**config.mk**
```make
export PLATFORM = ihp-sg13g2
export DESIGN_NAME = spike_dispatch_scheduler_flat
export DESIGN_NICKNAME = d
export VERILOG_FILES = /design/src/rtl/spike_dispatch_scheduler_if.sv /design/src/rtl/spike_dispatch_scheduler.sv /design/src/flat_wrapper.sv
export SDC_FILE = /design/constraint.sdc
export NUM_CORES = 1
export LEC_CHECK = 0
export ABC_CLOCK_PERIOD_IN_PS = 1700
export BUFFER_PORTS_ARGS = -buffer_cell sg13g2_buf_2
export CORE_MARGIN = 22
export CORE_UTILIZATION = 45
export DETAILED_ROUTE_END_ITERATION = 10
export GPL_TIMING_DRIVEN = 0
export PLACE_DENSITY = 0.67
export SYNTH_ARGS = -nofsm -noshare
export SYNTH_HDL_FRONTEND = slang
export SYNTH_SLANG_ARGS = --single-unit
```
**constraint.sdc**
```tcl
create_clock -name clk -period 1.7 [get_ports clk]
set_clock_uncertainty 0.2 [all_clocks]
set_input_delay 0.085 -clock clk [delete_from_list [all_inputs] [get_ports clk]]
set_output_delay 0.085 -clock clk [all_outputs]
set_load 0.01 [all_outputs]
```
**src/rtl/spike_dispatch_scheduler_if.sv**
```systemverilog
// Scheduler <-> SPU/timestep-controller handshake bundle.
// master drives timestep start, spike flags and SPU pop/busy; slave is the scheduler.
interface spike_dispatch_scheduler_if #(
  parameter int numneurons = 2,
  parameter int tagbits    = 1
);
  logic                  start;
  logic [numneurons-1:0] spike_vec;
  logic                  spu_req_deq;
  logic                  spu_busy;
  logic                  fifo_empty;
  logic [tagbits-1:0]    src_tag_out;
  logic                  busy;
  logic                  step_done;
  logic                  overflow;

  modport master (
    output start, spike_vec, spu_req_deq, spu_busy,
    input  fifo_empty, src_tag_out, busy, step_done, overflow
  );

  modport slave (
    input  start, spike_vec, spu_req_deq, spu_busy,
    output fifo_empty, src_tag_out, busy, step_done, overflow
  );
endinterface

```
**src/rtl/spike_dispatch_scheduler.sv**
```systemverilog
// Timestep scheduler: scans latched spikes into a tag FIFO for the SPU, one index per cycle, push visible next cycle.
// Scan stalls while the FIFO is full; step_done pulses after drain plus a settle window of SPU idle cycles.
module spike_dispatch_scheduler #(
  parameter int numneurons = 2,
  parameter int tagbits    = 1,
  parameter int fifodepth  = 4,
  parameter int ptrbits    = 2,
  parameter int settle     = 3
) (
  input logic                       clk,
  input logic                       asyn_reset,
  spike_dispatch_scheduler_if.slave sif
);
  localparam int cntbits = $clog2(settle + 1);
  localparam logic [tagbits-1:0] last_idx    = tagbits'(numneurons - 1);
  localparam logic [ptrbits:0]   full_cnt    = (ptrbits + 1)'(fifodepth);
  localparam logic [cntbits-1:0] settle_last = cntbits'(settle - 1);

  typedef enum logic [1:0] {IDLE, SCAN, DRAIN, DONE} state_t;

  state_t                state;
  state_t                state_nxt;
  logic [numneurons-1:0] pending;
  logic [tagbits-1:0]    scan_idx;
  logic [tagbits-1:0]    mem [fifodepth];
  logic [ptrbits-1:0]    rd_ptr;
  logic [ptrbits-1:0]    wr_ptr;
  logic [ptrbits:0]      count;
  logic [cntbits-1:0]    settle_cnt;
  logic                  overflow_q;

  logic fifo_full;
  logic cur_pend;
  logic push;
  logic pop;
  logic scan_adv;
  logic quiet;
  logic settle_hit;

  always_comb begin
    fifo_full  = (count == full_cnt);
    cur_pend   = pending[scan_idx];
    push       = (state == SCAN) && cur_pend && !fifo_full;
    pop        = sif.spu_req_deq && (count != '0);
    scan_adv   = (state == SCAN) && (!cur_pend || !fifo_full);
    quiet      = (count == '0) && !sif.spu_busy;
    settle_hit = quiet && (settle_cnt == settle_last);
  end

  always_ff @(posedge clk) begin
    if (asyn_reset) state <= IDLE;
    else            state <= state_nxt;
  end

  always_comb begin
    state_nxt = state;
    case (state)
      IDLE:    if (sif.start) state_nxt = SCAN;
      SCAN:    if (scan_adv && (scan_idx == last_idx)) state_nxt = DRAIN;
      DRAIN:   if (settle_hit) state_nxt = DONE;
      DONE:    state_nxt = IDLE;
      default: state_nxt = IDLE;
    endcase
  end

  always_comb begin
    sif.busy        = (state != IDLE);
    sif.step_done   = (state == DONE);
    sif.fifo_empty  = (count == '0);
    sif.src_tag_out = (count != '0) ? mem[rd_ptr] : '0;
    sif.overflow    = overflow_q;
  end

  always_ff @(posedge clk) begin
    if (asyn_reset) begin
      pending    <= '0;
      scan_idx   <= '0;
      rd_ptr     <= '0;
      wr_ptr     <= '0;
      count      <= '0;
      settle_cnt <= '0;
      overflow_q <= 1'b0;
    end else begin
      if ((state == IDLE) && sif.start) begin
        pending  <= sif.spike_vec;
        scan_idx <= '0;
      end else if (scan_adv) begin
        scan_idx <= scan_idx + 1'b1;
      end
      if (push) begin
        pending[scan_idx] <= 1'b0;
        wr_ptr            <= wr_ptr + 1'b1;
      end
      if (pop) rd_ptr <= rd_ptr + 1'b1;
      case ({push, pop})
        2'b10:   count <= count + 1'b1;
        2'b01:   count <= count - 1'b1;
        default: count <= count;
      endcase
      // Counter only runs in DRAIN, so it is already zero on entry from SCAN.
      settle_cnt <= ((state == DRAIN) && quiet && !settle_hit) ? settle_cnt + 1'b1 : '0;
      // Guard against a future change to the stall logic letting a push into a full FIFO.
      if (push && fifo_full) overflow_q <= 1'b1;
    end
  end

  always_ff @(posedge clk) begin
    if (push) mem[wr_ptr] <= scan_idx;
  end
endmodule
```
**src/flat_wrapper.sv**
```systemverilog
// flat-port wrapper written by rule: the top's interface ports become plain ports
module spike_dispatch_scheduler_flat 
#(
  parameter int numneurons = 2,
  parameter int tagbits    = 1,
  parameter int fifodepth  = 4,
  parameter int ptrbits    = 2,
  parameter int settle     = 3
)
  (clk, asyn_reset, sif_start, sif_spike_vec, sif_spu_req_deq, sif_spu_busy, sif_fifo_empty, sif_src_tag_out, sif_busy, sif_step_done, sif_overflow);
  spike_dispatch_scheduler_if #(.numneurons(numneurons), .tagbits(tagbits)) sif_i ();
  input logic clk;
  input logic asyn_reset;
  input wire logic [$bits(sif_i.start)-1:0] sif_start;
  input wire logic [$bits(sif_i.spike_vec)-1:0] sif_spike_vec;
  input wire logic [$bits(sif_i.spu_req_deq)-1:0] sif_spu_req_deq;
  input wire logic [$bits(sif_i.spu_busy)-1:0] sif_spu_busy;
  output wire logic [$bits(sif_i.fifo_empty)-1:0] sif_fifo_empty;
  output wire logic [$bits(sif_i.src_tag_out)-1:0] sif_src_tag_out;
  output wire logic [$bits(sif_i.busy)-1:0] sif_busy;
  output wire logic [$bits(sif_i.step_done)-1:0] sif_step_done;
  output wire logic [$bits(sif_i.overflow)-1:0] sif_overflow;
  assign sif_i.start = sif_start;
  assign sif_i.spike_vec = sif_spike_vec;
  assign sif_i.spu_req_deq = sif_spu_req_deq;
  assign sif_i.spu_busy = sif_spu_busy;
  assign sif_fifo_empty = sif_i.fifo_empty;
  assign sif_src_tag_out = sif_i.src_tag_out;
  assign sif_busy = sif_i.busy;
  assign sif_step_done = sif_i.step_done;
  assign sif_overflow = sif_i.overflow;
  spike_dispatch_scheduler #(.numneurons(numneurons), .tagbits(tagbits), .fifodepth(fifodepth), .ptrbits(ptrbits), .settle(settle)) u_core (.clk(clk), .asyn_reset(asyn_reset), .sif(sif_i));
endmodule
```
[Word level (Yosys, flattened, before mapping)]
Memories as Yosys holds them, arrays and structs flattened. A register that Yosys moved wholly into a read port is not among the register bits.
Index checks and enable logic that the tools add are counted.
Word-level totals
  register bits: 15
  latch bits: 0
  RAM bits: 4
  bits in read-only memories: 0
  input port bits: 7
  output and inout bits: 5
  word-level logic and storage cells: 72
  memories: 1
Memories
  u_core.mem: depth 4, width 1, rd ports 1, clocked after Yosys merged registers in 1, write ports 1, RTL line spike_dispatch_scheduler.sv:25  | logic [tagbits-1:0] mem [fifodepth];
Cells by class
  $add $sub $neg: 6
  multiply operators: 0
  div/mod/pow operators: 0
  magnitude comparators: 2
  equality and inequality tests: 10
  shifts and indexed selects: 0
  mux-type cells: 17
  bitwise operators: 3
  reductions and logical operators: 25
Operators with widths (count)
  2-to-1 mux 2 bit: 8
  logical AND 1 bit: 12
  equality test 2 bit (second input constant): 4
  case mux 2 bit (4 select lines): 1
  adder 2 x 1 -> 2 bit (second input constant): 3
  2-to-1 mux 1 bit: 6
  case mux 3 bit (2 select lines): 1
  equality test 2 x 1 -> 1 bit (second input constant): 2
  zero test 1 bit: 4
  != test 2 bit (second input constant): 2
  nonzero test 2 bit: 2
  OR reduction 2 bit: 2
  adder 3 x 1 -> 3 bit (second input constant): 1
  equality test 3 bit (second input constant): 1
  zero test 3 bit: 1
  AND reduction 3 bit: 1
  nonzero test 3 bit: 1
  subtractor 3 x 1 -> 3 bit (second input constant): 1
  AND 2 bit: 1
  zero test 2 bit: 1
  < comparator 1 x 2 -> 1 bit (second input constant): 1
  != test 2 x 1 -> 1 bit (second input constant): 1
  NOT 2 bit: 1
  adder 1 bit (second input constant): 1
  other kinds (4): 4

[Logic depth before layout (Yosys ltp)]
  depth after elaboration: 8
  gate-level depth with buffers: 6
  mapped depth without buffers: 5

[Least setup slack after synthesis]
No wires, ideal clock.
  path kind: register -> register
  from: register u_core.count[1]
  to: memory u_core.mem[1]
  library setup time: 0.118 ns
  data arrival time: 0.837 ns
  data required time: 1.382 ns
  setup slack: 0.546 ns
  cell stages (with the launch flop): 6
  path buffers: 1
  clock period less this slack: 1.154 ns
  cells stage by stage: dfrbpq_1 > inv_1 > a221oi_1 > buf_2 > nand3_1 > mux2_1
On the way
  word-level cells in the longest chain between the ends: 5
Ends and longest elaborated chain
  start, declared: RTL line spike_dispatch_scheduler.sv:28  | logic [ptrbits:0] count;
  start signal, assigned: RTL line spike_dispatch_scheduler.sv:96  | 2'b10: count <= count + 1'b1;
  start signal, assigned: RTL line spike_dispatch_scheduler.sv:97  | 2'b01: count <= count - 1'b1;
  start signal, assigned: RTL line spike_dispatch_scheduler.sv:98  | default: count <= count;
  equality test 3 bit: RTL line spike_dispatch_scheduler.sv:41  | fifo_full = (count == full_cnt);
  zero test 1 bit: RTL line spike_dispatch_scheduler.sv:43  | push = (state == SCAN) && cur_pend && !fifo_full;
  logical AND 1 bit: RTL line spike_dispatch_scheduler.sv:43
  2-to-1 mux 1 bit: RTL line spike_dispatch_scheduler.sv:108  | if (push) mem[wr_ptr] <= scan_idx;
  2-to-1 mux 1 bit (not written as such): RTL line spike_dispatch_scheduler.sv:108
  end, declared: RTL line spike_dispatch_scheduler.sv:25
No other way between the ends.

[Final worst setup path]
  from: register u_core.count[0]
  to: register u_core.settle_cnt[1]
On the way
  word-level cells in the longest chain between the ends: 7
  elaborated cells on any way between the ends: 8
  those cells by class: bitwise: 1; reduce/logical: 7
Ends and longest elaborated chain
  zero test 3 bit *: RTL line spike_dispatch_scheduler.sv:46  | quiet = (count == '0) && !sif.spu_busy;
  logical AND 1 bit *: RTL line spike_dispatch_scheduler.sv:46
  logical AND 1 bit: RTL line spike_dispatch_scheduler.sv:47  | settle_hit = quiet && (settle_cnt == settle_last);
  zero test 1 bit: RTL line spike_dispatch_scheduler.sv:101  | settle_cnt <= ((state == DRAIN) && quiet && !settle_hit) ? settle_cnt + 1'b1 : '0;
  logical AND 1 bit *: RTL line spike_dispatch_scheduler.sv:101
  NOT 1 bit (no source line) *
  OR reduction 2 bit (no source line) *
  end signal, assigned: RTL line spike_dispatch_scheduler.sv:101
  end, declared: RTL line spike_dispatch_scheduler.sv:29  | logic [cntbits-1:0] settle_cnt;
Mark *: on every way between the ends. The rest lies on a longest branch, timed or not.
A chain may end at the register's enable or synchronous reset.

==> results.sh <==
export IMPL_hold_slack_ns=0.07787
export IMPL_syn_inst=116
export IMPL_rsz0062_at_grt="no"
export IMPL_peakVddDrop_mv=1.788
export IMPL_clk_path_buf_depth=2
export IMPL_ys_ff_latch=20
export IMPL_drive_gt1_share_pct=12.88
export IMPL_viasPerCell=5.380
export IMPL_first_global_vias=880
export IMPL_grt_use_total_pct=3.988
export IMPL_core_um2=4226
export IMPL_post_place_ws_ns=0.2954
export IMPL_worstMarginPinSlew_ns=0.2166
export IMPL_ant_nets=0
export IMPL_yosysTopAreaCell="dfrbpq_1"
export IMPL_rrSetupSlack_ns=0.21
export IMPL_finalWirelength_mm=3.180
export IMPL_fin_util_pct=57.45
export IMPL_hold_buffers=10
export IMPL_insertion_delay_ns=0.20
export IMPL_die_h_um=110.1
export IMPL_yosysTopAreaCellShare_pct=49.77
export IMPL_mostFrequentLayoutCells="dfrbpq_1 (20), tiehi (20), buf_2 (16)"
export IMPL_gp_congestion=0.5081
export IMPL_endpoint_kind="register"
export IMPL_clock_tree_root_cell="buf_2"
export IMPL_clkTransAtPathRegs_ns=0.07
export IMPL_tap_cells=0
export IMPL_drv_fanout=0
export IMPL_required_ns=1.56
export IMPL_swShare_pct=16.22
export IMPL_fin_crit_ns=1.494
export IMPL_grt_max_degree=9
export IMPL_cts_setup_buffers=0
export IMPL_setup_violations=0
export IMPL_synth_area_um2=1969
export IMPL_syn_avg_cell_area_um2=16.97
export IMPL_io_buffers=10
export IMPL_fillers=240
export IMPL_synth_area_leaders="dfrbpq_1 (50%), mux2_1 (5.5%), nand3_1 (5.1%), a21oi_1 (4.1%), nor2_1 (3.7%)"
export IMPL_worstHoldPathType="register to register"
export IMPL_die_area_um2=12130
export IMPL_power_density_nw_per_um2=372.7
export IMPL_diodes=0
export IMPL_min_period_over_period_pct=87.87
export IMPL_p_int_uw=757.8
export IMPL_cts_tree="built"
export IMPL_final_area_um2=2428
export IMPL_via_count=877
export IMPL_nNetsFinal=172
export IMPL_first_pass_iters=4
export IMPL_critPathKind="register to register"
export IMPL_ys_seq_area_share_pct=49.77
export IMPL_drtIter0Drc=31
export IMPL_drc_errors=0
export IMPL_grt_pass1_wl_mm=5.148
export IMPL_critPathLaunchType="register"
export IMPL_clockPowerShare_pct=17.2
export IMPL_finalMaxSlewViolations=0
export IMPL_cts_repair_resized=0
export IMPL_maxCapViolCount=0
export IMPL_die_w_um=110.1
export IMPL_synth_main_ff_cell="dfrbpq_1"
export IMPL_p_sw_uw=146.8
export IMPL_fin_ws_ns=0.2063
export IMPL_start_util_pct=46.59
export IMPL_ios=12
export IMPL_worstPathMaxFanout=6
export IMPL_finalSetupTns_ns=0
export IMPL_wl_per_cell_um=19.51
export IMPL_slew_headroom_pct=91.36
export IMPL_placed_cell_area_um2=2219
export IMPL_fmax_ghz=0.6695
export IMPL_grt_overflow_total=0
export IMPL_numCtsBuffers=5
export IMPL_num_rows=17
export IMPL_hpwlAfterDp_mm=2.332
export IMPL_power_frac_comb_pct=9.7
export IMPL_cts_sinks=20
export IMPL_ys_warn_count=1
export IMPL_seq_power_share_pct=73.1
export IMPL_antenna_found_initial=0
export IMPL_synth_distinct_cells=31
export IMPL_hold_viol_final=0
export IMPL_area_growth_pct=23.32
export IMPL_status="completed"
export IMPL_crit_arrival_ns=1.36
export IMPL_p_leak_uw=0.1209
export IMPL_htreeDepth=2
Yosys cell counts, types with 2 or more instances:
cell	n
a21o_1	3
a21oi_1	9
a221oi_1	3
and2_1	2
and3_1	2
buf_1	2
dfrbpq_1	20
inv_1	12
mux2_1	6
nand2_1	5
nand2b_1	4
nand3_1	11
nand4_1	2
nor2_1	10
nor2b_2	2
nor3_1	5
nor4_1	2
o21ai_1	2
xnor2_1	2
final timing paths:
kind | startpoint | to | cells past startpoint
worst max-delay path | u_core.count[0] | u_core.settle_cnt[1] | 4
worst min register to register | u_core.settle_cnt[0] | u_core.settle_cnt[0] | 1
worst max register to register | u_core.count[0] | u_core.settle_cnt[1] | 4
worst min-delay path | u_core.settle_cnt[0] | u_core.settle_cnt[0] | 1
power groups by stage:
stage	sequential (uW)	combinational (uW)	clock (uW)
finish	661	88.1	156
global route	660	96.2	181
CTS	661	86.2	163
detailed placement	672	73.7	0
global placement	674	66.9	0
floorplan	671	51.4	0
critical path, stage by stage, from the launching register on:
cell           delay, ns
dfrbpq_1            0.24
or3_1               0.22
or4_1               0.21
dlygate4sd3_1       0.40
nor3_1              0.08
cells by family after synthesis:
family | after synthesis | share of synthesized area, %
muxes | 8 | 8.479
DFF | 20 | 49.77
xor gates and xnor gates | 3 | 2.212
buffers and inverters | 16 | 5.714
other | 2 | 0.7373
AOI/OAI and AO/OA | 17 | 9.217
and+or+nand+nor | 50 | 23.87
cell type report:
| cell class | instances | area (um2) | area share [%] |
|---|---|---|---|
| inverter | 12 | 65.32 | 2.691 |
| clock buffer | 5 | 45.36 | 1.868 |
| sequential | 20 | 979.8 | 40.36 |
| tie | 21 | 152.4 | 6.278 |
| buffer | 4 | 47.17 | 1.943 |
| multi-input combinational | 78 | 861.8 | 35.50 |
| timing repair buffer | 23 | 275.8 | 11.36 |
per-layer routing:
layer	part of all wire [%]	GRT usage, %	wire, um
Metal2	56	10.24	1771
Metal3	44	6.224	1384
Metal4	0.72	0	23
Metal5	0	0	0
registers in the layout (all words and copies together) (netlist names), named ones only:
| signal | count |
|---|---|
| u_core.pending | 2 |
| u_core.state | 2 |
| u_core.wr_ptr | 2 |
| u_core.mem | 4 |
| u_core.settle_cnt | 2 |
| u_core.count | 3 |
| u_core.scan_idx | 1 |
| u_core.rd_ptr | 2 |
stage by stage:
| stage | std cells | power (uW) |
|---|---|---|
| floorplan | 135 | 722.4 |
| global placement | 145 | 740.8 |
| detailed placement | 148 | 746.0 |
| CTS | 163 | 910.2 |
| global route | 163 | 937.2 |
| finish | 163 | 904.7 |
Power figures use the tool's default switching activity.
